--- src/rtl/expansion.sv ---
// -----------------------------------------------------------------------------
// expansion
//
// Downward expander for a 12-bit signed audio sample stream. Quiet passages
// are attenuated further, loud passages pass at unity gain, restoring the
// dynamic range taken away by an upstream compressor.
//
// Each accepted sample walks a five-state pipeline, one cycle per state:
//   IDLE -> ENV (envelope follower) -> GAIN (gain law) -> MUL -> OUT -> IDLE
//
// Handshake semantics:
//   ready     one-cycle strobe. It is accepted only in IDLE. In any other
//             state the sample is dropped and overrun pulses in that same
//             cycle.
//   done      high for exactly one cycle (the OUT state). It is coincident
//             with the new modified_sample value. A ready in cycle N yields
//             done in cycle N+4. modified_sample holds between updates.
//
// Ports:
//   clock             system clock
//   reset             asynchronous, active-low reset
//   ready             new-sample strobe
//   incoming_sample   12-bit two's complement input sample
//   expansion_amount  0 = bypass, 1/2/3 = attenuation slope x1/x2/x4
//   modified_sample   12-bit expanded output sample
//   done              output-updated strobe
//   overrun           sample-dropped strobe
//   debug_state       current FSM state encoding (IDLE=0 .. OUT=4)
// -----------------------------------------------------------------------------
module expansion #(
    parameter int SAMPLING_RATE = 24000,
    parameter int THRESHOLD     = 256,
    parameter int RELEASE_SHIFT = 4
) (
    input  logic               clock,
    input  logic               reset,
    input  logic               ready,
    input  logic signed [11:0] incoming_sample,
    input  logic        [1:0]  expansion_amount,
    output logic signed [11:0] modified_sample,
    output logic               done,
    output logic               overrun,
    output logic        [2:0]  debug_state
);

    typedef enum logic [2:0] {
        IDLE = 3'd0,
        ENV  = 3'd1,
        GAIN = 3'd2,
        MUL  = 3'd3,
        OUT  = 3'd4
    } state_t;

    // The sample rate is informational only; nothing in the datapath uses it.
    logic unused_rate;
    assign unused_rate = (SAMPLING_RATE > 0);

    localparam logic [12:0] THRESH13 = 13'(THRESHOLD);
    localparam logic [8:0]  UNITY    = 9'd256;

    state_t             state_q,    state_d;
    logic signed [11:0] sample_q,   sample_d;
    logic        [1:0]  amount_q,   amount_d;
    logic        [10:0] env_q,      env_d;
    logic        [8:0]  gain_q,     gain_d;
    logic signed [11:0] modified_q, modified_d;

    // ------------------------------------------------------------------
    // Envelope follower: instant attack, exponential release.
    // ------------------------------------------------------------------
    logic [11:0] neg_w;
    logic [10:0] abs_w;
    logic [10:0] env_next_w;

    assign neg_w = (~sample_q) + 12'd1;

    always_comb begin
        abs_w = sample_q[10:0];
        if (sample_q[11]) begin
            // -2048 has no positive 12-bit counterpart; saturate to 2047.
            if (sample_q == -12'sd2048) begin
                abs_w = 11'd2047;
            end else begin
                abs_w = neg_w[10:0];
            end
        end
    end

    always_comb begin
        env_next_w = env_q;
        if (abs_w > env_q) begin
            env_next_w = abs_w;
        end else begin
            // Subtracting a right-shifted copy of itself can never underflow.
            env_next_w = env_q - (env_q >> RELEASE_SHIFT);
        end
    end

    // ------------------------------------------------------------------
    // Gain law, Q1.8: 256 is unity. Below the threshold the gain falls
    // linearly with the envelope deficit, steeper for larger amounts.
    // 13 bits hold the largest deficit shifted left by two without wrap.
    // ------------------------------------------------------------------
    logic [12:0] deficit_w;
    logic [12:0] atten_w;
    logic [12:0] unity_minus_w;
    logic [8:0]  gain_next_w;

    assign deficit_w     = THRESH13 - {2'b00, env_q};
    assign atten_w       = deficit_w << (amount_q - 2'd1);
    assign unity_minus_w = 13'd256 - atten_w;

    always_comb begin
        gain_next_w = UNITY;
        if (amount_q != 2'd0 && {2'b00, env_q} < THRESH13) begin
            if (atten_w >= 13'd256) begin
                gain_next_w = 9'd0;
            end else begin
                gain_next_w = unity_minus_w[8:0];
            end
        end
    end

    // ------------------------------------------------------------------
    // Multiply and rescale. Gain never exceeds 1.0, so the arithmetic
    // right shift always lands inside the 12-bit signed range.
    // ------------------------------------------------------------------
    logic signed [21:0] product_w;
    logic signed [11:0] result_w;

    assign product_w = sample_q * $signed({1'b0, gain_q});
    assign result_w  = 12'(product_w >>> 8);

    // ------------------------------------------------------------------
    // FSM next state and datapath register updates.
    // ------------------------------------------------------------------
    always_comb begin
        state_d    = state_q;
        sample_d   = sample_q;
        amount_d   = amount_q;
        env_d      = env_q;
        gain_d     = gain_q;
        modified_d = modified_q;

        case (state_q)
            IDLE: begin
                if (ready) begin
                    sample_d = incoming_sample;
                    amount_d = expansion_amount;
                    state_d  = ENV;
                end
            end
            ENV: begin
                // Envelope tracks in bypass too, so mode switches are clean.
                env_d   = env_next_w;
                state_d = GAIN;
            end
            GAIN: begin
                gain_d  = gain_next_w;
                state_d = MUL;
            end
            MUL: begin
                // Registered on the MUL->OUT edge so the value is visible
                // in the same cycle as done.
                modified_d = result_w;
                state_d    = OUT;
            end
            OUT: begin
                state_d = IDLE;
            end
            default: begin
                state_d = IDLE;
            end
        endcase
    end

    always_ff @(posedge clock or negedge reset) begin
        if (!reset) begin
            state_q    <= IDLE;
            sample_q   <= '0;
            amount_q   <= '0;
            env_q      <= '0;
            gain_q     <= '0;
            modified_q <= '0;
        end else begin
            state_q    <= state_d;
            sample_q   <= sample_d;
            amount_q   <= amount_d;
            env_q      <= env_d;
            gain_q     <= gain_d;
            modified_q <= modified_d;
        end
    end

    assign modified_sample = modified_q;
    assign done            = (state_q == OUT);
    assign overrun         = ready && (state_q != IDLE);
    assign debug_state     = state_q;

endmodule

--- config.mk ---
export PLATFORM = asap7
export DESIGN_NAME = expansion
export DESIGN_NICKNAME = d
export VERILOG_FILES = /design/src/rtl/expansion.sv
export SDC_FILE = /design/constraint.sdc
export NUM_CORES = 1
export LEC_CHECK = 0
export BUFFER_PORTS_ARGS = -buffer_cell BUFx2_ASAP7_75t_R
export CELL_PAD_IN_SITES_DETAIL_PLACEMENT = 2
export CELL_PAD_IN_SITES_GLOBAL_PLACEMENT = 2
export CORE_ASPECT_RATIO = 0.9
export CORE_MARGIN = 1.2
export CORE_UTILIZATION = 45
export CORNER = BC
export CTS_CLUSTER_SIZE = 10
export DETAILED_ROUTE_END_ITERATION = 12
export GPL_TIMING_DRIVEN = 0
export PLACE_DENSITY_LB_ADDON = 0.1
export RECOVER_POWER = 25
export SLEW_MARGIN = 20
export SYNTH_ARGS = -nofsm -noshare
export SYNTH_HDL_FRONTEND = slang
export SYNTH_SLANG_ARGS = --single-unit
--- constraint.sdc ---
# times in ps, capacitances in fF
create_clock -name clock -period 1065 [get_ports clock]
set_input_delay 0 -clock clock [delete_from_list [all_inputs] [get_ports clock]]
set_output_delay 0 -clock clock [all_outputs]
set_load 2 [all_outputs]
==> results of run 1 <==
==> Yosys cell counts, drive strengths merged (2+ instances only) <==
library cell	number
NAND2	46
OR3	33
AO211	2
NAND3	2
OA211	14
DFFASRHQN	49
NOR2	134
AOI21	13
AND5	4
OA31	2
BUF	64
OA22	2
XNOR2	62
XOR2	18
AO22	6
MAJ	33
OA21	31
OR4	9
AO221	4
INV	174
NOR3	3
AO32	5
AND2	28
OA221	2
FA	78
OR2	31
AOI22	2
AO21	59
OAI21	10
AND4	9
AND3	24
OAI22	7
==> through the flow <==
stage | utilization [%] | cells
6_report | 51.0 | 1229
5_1_grt | 51.0 | 1229
4_1_cts | 50.9 | 1228
3_5_place_dp | 48.8 | 1159
3_3_place_gp | 48.8 | 1159
2_1_floorplan | - | 1016
==> layer usage <==
| metal | up-vias | part of all wire (%) | global-route usage (%) |
|---|---|---|---|
| M4 | 18 | 6.0 | 1.79 |
| M1 | 3139 | - | - |
| M5 | 0 | 0.83 | 1.08 |
| M2 | 5106 | 43 | 26.7 |
| M6 | 0 | 0 | 0 |
| M7 | - | 0 | 0 |
| M3 | 310 | 51 | 22.5 |
==> worst max-delay path, stage by stage (launching register included) <==
cell and delay (ps):
DFFASRHQNx1 61, BUFx2 34, BUFx2 32, BUFx2 34, NOR2x1 25, FAx1 39
INVx1 16, FAx1 32, INVx1 16, FAx1 35, INVx1 15, FAx1 31
INVx1 12, FAx1 67, OR2x2 27, MAJx2 22, MAJx2 21, MAJx2 21
AND2x2 14, AO22x1 19, XNOR2x2 22, AO21x1 13
==> final timing paths <==
check / startpoint / end / slack [ps] / depth (start not counted)
setup reg to reg: sample_q[11]$_DFFE_PN0P_ / modified_sample[11]$_DFFE_PN0P_ / 433 / 21
min in group clock: ready / debug_state[0]$_DFFE_PN0P_ / 12 / 5
max in group asynchronous: reset / modified_sample[1]$_DFFE_PN0P_ / 999 / 4
hold reg to reg: modified_sample[0]$_DFFE_PN0P_ / modified_sample[0]$_DFFE_PN0P_ / 49 / 2
hold / removal: reset / modified_sample[2]$_DFFE_PN0P_ / 1 / 3
setup / recovery: sample_q[11]$_DFFE_PN0P_ / modified_sample[11]$_DFFE_PN0P_ / 433 / 21
==> layout by cell type (no fill, tap or decap), types with 3 or more instances in the layout <==
cell,count
TIEHIx1,49
FAx1,78
AO21x1,56
AND4x1,9
AO32x1,5
AO21x2,3
OAI21x1,10
DFFASRHQNx1,49
XOR2x2,18
BUFx4,5
AO22x1,6
MAJx2,33
OA21x2,31
NOR2x1,134
AND2x2,28
OR4x1,9
XNOR2x2,62
OR3x1,33
OA211x2,14
OAI22x1,7
AND5x2,3
OR2x2,31
AND3x1,24
NAND2x1,46
BUFx2,153
BUFx6f,3
AO221x1,4
INVx1,174
AOI21x1,13
==> logic make-up after synthesis <==
family	count (synthesis)
compound gates	165
flops	49
buf+inv	238
other cells	1
fa+ha+maj	111
simple gates	324
xor+xnor	80
==> state kept, by name, summed over array words and instances (netlist names) <==
signal           flops
modified_sample     12
sample_q            12
env_q               11
gain_q               9
debug_state          3
amount_q             2
==> power breakdown <==
group / switching, uW / internal (uW) / total (uW) / leakage, uW
clock network: 25.5 / 16.7 / 42.2 / 0.000647
registers: 31.0 / 111 / 142 / 0.00554
logic: 559 / 484 / 1040 / 0.0744
total: 615 / 611 / 1230 / 0.0806
==> final cells by class <==
type | instances | share of cell area, %
multi-input cells | 680 | 64.8
flip-flops and latches | 49 | 14.8
inverters | 174 | 6.05
repair buffers | 95 | 5.50
plain buffers | 64 | 3.96
well taps | 110 | 2.55
tie cells | 49 | 1.70
clock buffers | 6 | 0.544
clock inverters | 2 | 0.127
==> what timing repair did <==
action	in CTS	in global routing
setup buffers	0	0
endpoints found under the hold margin	64	1
hold buffers	61	1
==> impl_metrics.env, run 1 <==
export IMPL_status="complete, no violations"
export IMPL_crit_required_ps=1098
export IMPL_grt_pass1_wl_microns=4560
export IMPL_vias=8573
export IMPL_cts_tree="built"
export IMPL_cts_htree_levels=2
export IMPL_finalSetupViolCount=0
export IMPL_m4_length_microns=172
export IMPL_synth_comb_area_leader="simple AND/OR/NAND/NOR gates"
export IMPL_wl_m2_microns=1230
export IMPL_criticalPathCategory="flip-flop to flip-flop"
export IMPL_p_per_area_nw_per_um2=9740
export IMPL_areaGrowthSynthToFinish_pct=11.6
export IMPL_timing_hold_violations_final=0
export IMPL_drt_initial_drc_count=175
export IMPL_dp_worst_setup_slack_ps=443
export IMPL_die_height_microns=17.4
export IMPL_dpl_hpwl_microns=2160
export IMPL_min_path_type="input pin to asynchronous set/reset pin"
export IMPL_routabilityCongestion=0.567
export IMPL_drive_gt1_share_pct=36.0
export IMPL_cts_resized=0
export IMPL_grt_max_degree=40
export IMPL_yosys_warnings=1
export IMPL_fin_crit_ps=632
export IMPL_finalPower_uw=1230
export IMPL_rsz0062_at_grt="no"
export IMPL_relSlewSlack_pct=53.2
export IMPL_worstMarginPinSlew_ps=150
export IMPL_ir_drop_mv=4.10
export IMPL_synth_seq_cells=49
export IMPL_yosys_area_share_xor_xnor_pct=11.4
export IMPL_yosys_area_share_adder_pct=18.0
export IMPL_fillers=1852
export IMPL_viasPerCell=6.98
export IMPL_cts_path_max_buffers=2
export IMPL_cts_root_buf="BUFx4"
export IMPL_synth_compound_area_share_pct=16.6
export IMPL_postSynth_asyncResetShare_pct=100
export IMPL_tns_ps=0
export IMPL_start_kind="flip-flop"
export IMPL_place_area_sq_um=121
export IMPL_die_w_microns=19.1
export IMPL_route_detailed_drc=0
export IMPL_cp_arrival_ps=666
export IMPL_synth_top_area_share_pct=16.5
export IMPL_layout_nets=1213
export IMPL_fin_ws_ps=433
export IMPL_finalInstanceArea_sq_um=126
export IMPL_track_usage_pct=10.8
export IMPL_cap_violations=0
export IMPL_regArea_sq_um=18.6
export IMPL_cts_made_buffers=5
export IMPL_finalCritPeriodShare_pct=59.4
export IMPL_cp_end_kind="flip-flop"
export IMPL_rows=55
export IMPL_grt_ovfl_total=0
export IMPL_max_freq_mhz=1580
export IMPL_dieArea_sq_um=332
export IMPL_clock_skew_ps=4.22
export IMPL_power_leakage_uw=0.0806
export IMPL_clk_pin_slew_worst_paths_ps=23
export IMPL_start_util_pct=45.7
export IMPL_antenna_cells=0
export IMPL_synthFlopType="DFFASRHQNx1"
export IMPL_ant_nets=0
export IMPL_whs_ps=1.42
export IMPL_cts_sinks=49
export IMPL_pin_count=34
export IMPL_multi_input_area_sq_um=81.6
export IMPL_synthSimpleGateAreaFrac_pct=26.4
export IMPL_synth_cell_area_sq_um=113
export IMPL_synth_top_area_cell="DFFASRHQNx1"
export IMPL_wl_m3_microns=1460
export IMPL_synthCells=968
export IMPL_core_region_area_sq_um=247
export IMPL_drv_slew=0
export IMPL_avgSynthCellArea_sq_um=0.117
export IMPL_wirelength_microns=2880
export IMPL_wl_per_cell_microns=2.34
export IMPL_worstSkewPairLatency_ps=47
export IMPL_grt_pass1_vias=8430
export IMPL_yosysSeqAreaShare_pct=16.5
export IMPL_synth_area_leaders="DFFASRHQNx1 (16%), FAx1 (14%), NOR2x1 (10%)"
export IMPL_yosysUniqueCellTypes=46
export IMPL_dr_pass1_iters=3
export IMPL_worstPathMaxFanout=10
export IMPL_portBuffers=33
Note: power is estimated with default switching activity, not from simulation.
==> run 2, diff against run 1 <==
--- a/config.mk
+++ b/config.mk
@@ -10,7 +10,7 @@
 export CELL_PAD_IN_SITES_GLOBAL_PLACEMENT = 2
 export CORE_ASPECT_RATIO = 0.9
 export CORE_MARGIN = 1.2
-export CORE_UTILIZATION = 45
+export CORE_UTILIZATION = 41
 export CORNER = BC
 export CTS_CLUSTER_SIZE = 10
 export DETAILED_ROUTE_END_ITERATION = 12
==> constraint.sdc (replaced) <==
# times in ps, capacitances in fF
create_clock -name clock -period 611 [get_ports clock]
set_input_delay 0 -clock clock [delete_from_list [all_inputs] [get_ports clock]]
set_output_delay 0 -clock clock [all_outputs]
set_load 2 [all_outputs]
==> run 2 against run 1 <==
Effect of this change: the run now ends with hold timing unresolved; final cell count increased by 0.81%; core utilization fell by 3.7 points; combinational power is 75% higher; first-iteration DRC count grew 29%; global-route usage down 0.88 points; final area grew 0.53%; largest cell class unchanged; highest routed layer unchanged.
==> impl_metrics.env, run 2 (synthesis results as in run 1) <==
export IMPL_crit_required_ps=646
export IMPL_p_int_uw=1070
export IMPL_grt_pass1_vias=8426
export IMPL_antenna_cells=0
export IMPL_worstMarginPinSlew_ps=157
export IMPL_ant_nets=0
export IMPL_grt_max_degree=41
export IMPL_dp_worst_setup_slack_ps=-0.887
export IMPL_track_usage_pct=9.89
export IMPL_cts_tree="built"
export IMPL_die_height_microns=18.1
export IMPL_p_seq_share_pct=11.5
export IMPL_cts_root_buf="BUFx4"
export IMPL_portBuffers=33
export IMPL_cts_path_max_buffers=2
export IMPL_dpl_hpwl_microns=2190
export IMPL_ir_drop_mv=4.11
export IMPL_clock_skew_ps=3.76
export IMPL_cap_violations=0
export IMPL_die_w_microns=19.9
export IMPL_worstSkewPairLatency_ps=46
export IMPL_status="finished with violations"
export IMPL_core_region_area_sq_um=268
export IMPL_wirelength_microns=2870
export IMPL_wl_per_cell_microns=2.31
export IMPL_vias=8543
export IMPL_p_sw_share_pct=50.0
export IMPL_pin_count=34
export IMPL_drive_gt1_share_pct=36.4
export IMPL_power_leakage_uw=0.0814
export IMPL_multi_input_area_sq_um=81.6
export IMPL_worstPathMaxFanout=10
export IMPL_relSlewSlack_pct=51.1
export IMPL_cp_end_kind="flip-flop"
export IMPL_clk_pin_slew_worst_paths_ps=24
export IMPL_layout_nets=1219
export IMPL_drv_slew=0
export IMPL_final_common_cell="INVx1"
export IMPL_wl_m3_microns=1420
export IMPL_p_comb_share_pct=85.1
export IMPL_cts_sinks=49
export IMPL_cts_htree_levels=2
export IMPL_finalSetupViolCount=0
export IMPL_min_path_type="input pin to asynchronous set/reset pin"
export IMPL_placedCellCount=1163
export IMPL_final_cell_mix="INVx1 (174), BUFx2 (151), NOR2x1 (134)"
export IMPL_rsz0062_at_grt="no"
export IMPL_cp_arrival_ps=619
export IMPL_regArea_sq_um=18.6
export IMPL_finalCritPeriodShare_pct=95.7
export IMPL_m4_length_microns=165
export IMPL_routabilityCongestion=0.562
export IMPL_switching_power_uw=1070
export IMPL_dr_pass1_iters=4
export IMPL_fin_ws_ps=26.3
export IMPL_drt_initial_drc_count=226
export IMPL_whs_ps=-2.03
export IMPL_timing_hold_violations_final=4
export IMPL_route_detailed_drc=0
export IMPL_tns_ps=0
export IMPL_start_util_pct=42.1
export IMPL_violations="hold timing"
export IMPL_instances_no_fill=1239
export IMPL_dieArea_sq_um=361
export IMPL_grt_ovfl_total=0
export IMPL_max_freq_mhz=1710
export IMPL_p_per_area_nw_per_um2=16900
export IMPL_criticalPathCategory="flip-flop to flip-flop"
export IMPL_wl_m2_microns=1270
export IMPL_viasPerCell=6.90
export IMPL_grt_pass1_wl_microns=4500
export IMPL_start_kind="flip-flop"
export IMPL_cts_made_buffers=5
export IMPL_areaGrowthSynthToFinish_pct=12.2
export IMPL_clock_power_share_pct=3.4
export IMPL_fin_crit_ps=585
export IMPL_fillers=1955
export IMPL_rows=57
run 2: worst paths after layout:
kind	start	slack [ps]	cells after the start	endpoint
worst min-delay path	reset	-2	3	debug_state[0]$_DFFE_PN0P_
worst max register to register	sample_q[6]$_DFFE_PN0P_	26	22	modified_sample[9]$_DFFE_PN0P_
worst max-delay path	sample_q[6]$_DFFE_PN0P_	26	22	modified_sample[9]$_DFFE_PN0P_
min in group clock	ready	12	5	debug_state[0]$_DFFE_PN0P_
worst min register to register	modified_sample[4]$_DFFE_PN0P_	49	2	modified_sample[4]$_DFFE_PN0P_
max in group asynchronous	reset	552	4	env_q[1]$_DFFE_PN0P_
run 2: critical path, cell delays in order, from the launching register on:
cell and delay [ps]:
DFFASRHQNx1 46, BUFx2 28, BUFx2 37, NOR2x1 18, FAx1 32, INVx1 13
FAx1 30, INVx1 13, FAx1 32, INVx1 15, FAx1 30, INVx1 13
FAx1 56, XOR2x2 37, NAND2x1 10, AO211x2 18, OA221x2 26, AO21x1 19
AND2x2 17, OA211x2 23, OA31x2 17, XNOR2x2 20, OA21x2 14
run 2: layer usage:
layer | global-route usage (%) | part of all wire [%] | up-vias
M7 | 0 | 0 | -
M6 | 0 | 0 | 0
M5 | 0.981 | 0.70 | 0
M4 | 1.80 | 5.8 | 15
M3 | 20.4 | 49 | 300
M2 | 24.8 | 44 | 5075
M1 | - | - | 3153
run 2: per-stage QoR:
stage,power [uW],area [sq um],util (%)
floorplan,1820,115,-
CTS,2140,126,47.1
finish,2140,127,47.3
detailed placement,2030,121,45.1
global route,2240,127,47.3
global placement,2020,121,45.1
run 2: power by group through the flow:
stage                     clock (uW)  combinational (uW)  sequential (uW)
after floorplan                    0                1580              240
after global placement             0                1770              250
after global routing            77.8                1910              251
final                           73.9                1820              246
after CTS                       74.1                1820              245
after detailed placement           0                1780              251
run 2: timing repair:
item | CTS | global route
hold endpoints to repair | 64 | 0
setup buffers | 1 | 5
gates cloned | 0 | 0
hold buffers | 62 | 0
endpoints found under the setup margin | 1 | 2
resized for setup | 0 | 2
pin swaps | 0 | 2
run 2: area by class of cell:
cell class                 instances  share of cell area [%]
inverter                         174                    6.01
multi-input combinational        680                    64.5
clock buffer                       6                   0.542
timing repair buffer             101                    5.89
tie                               49                    1.69
sequential                        49                    14.7
buffer                            64                    3.96
tap                              114                    2.63
clock inverter                     2                   0.127
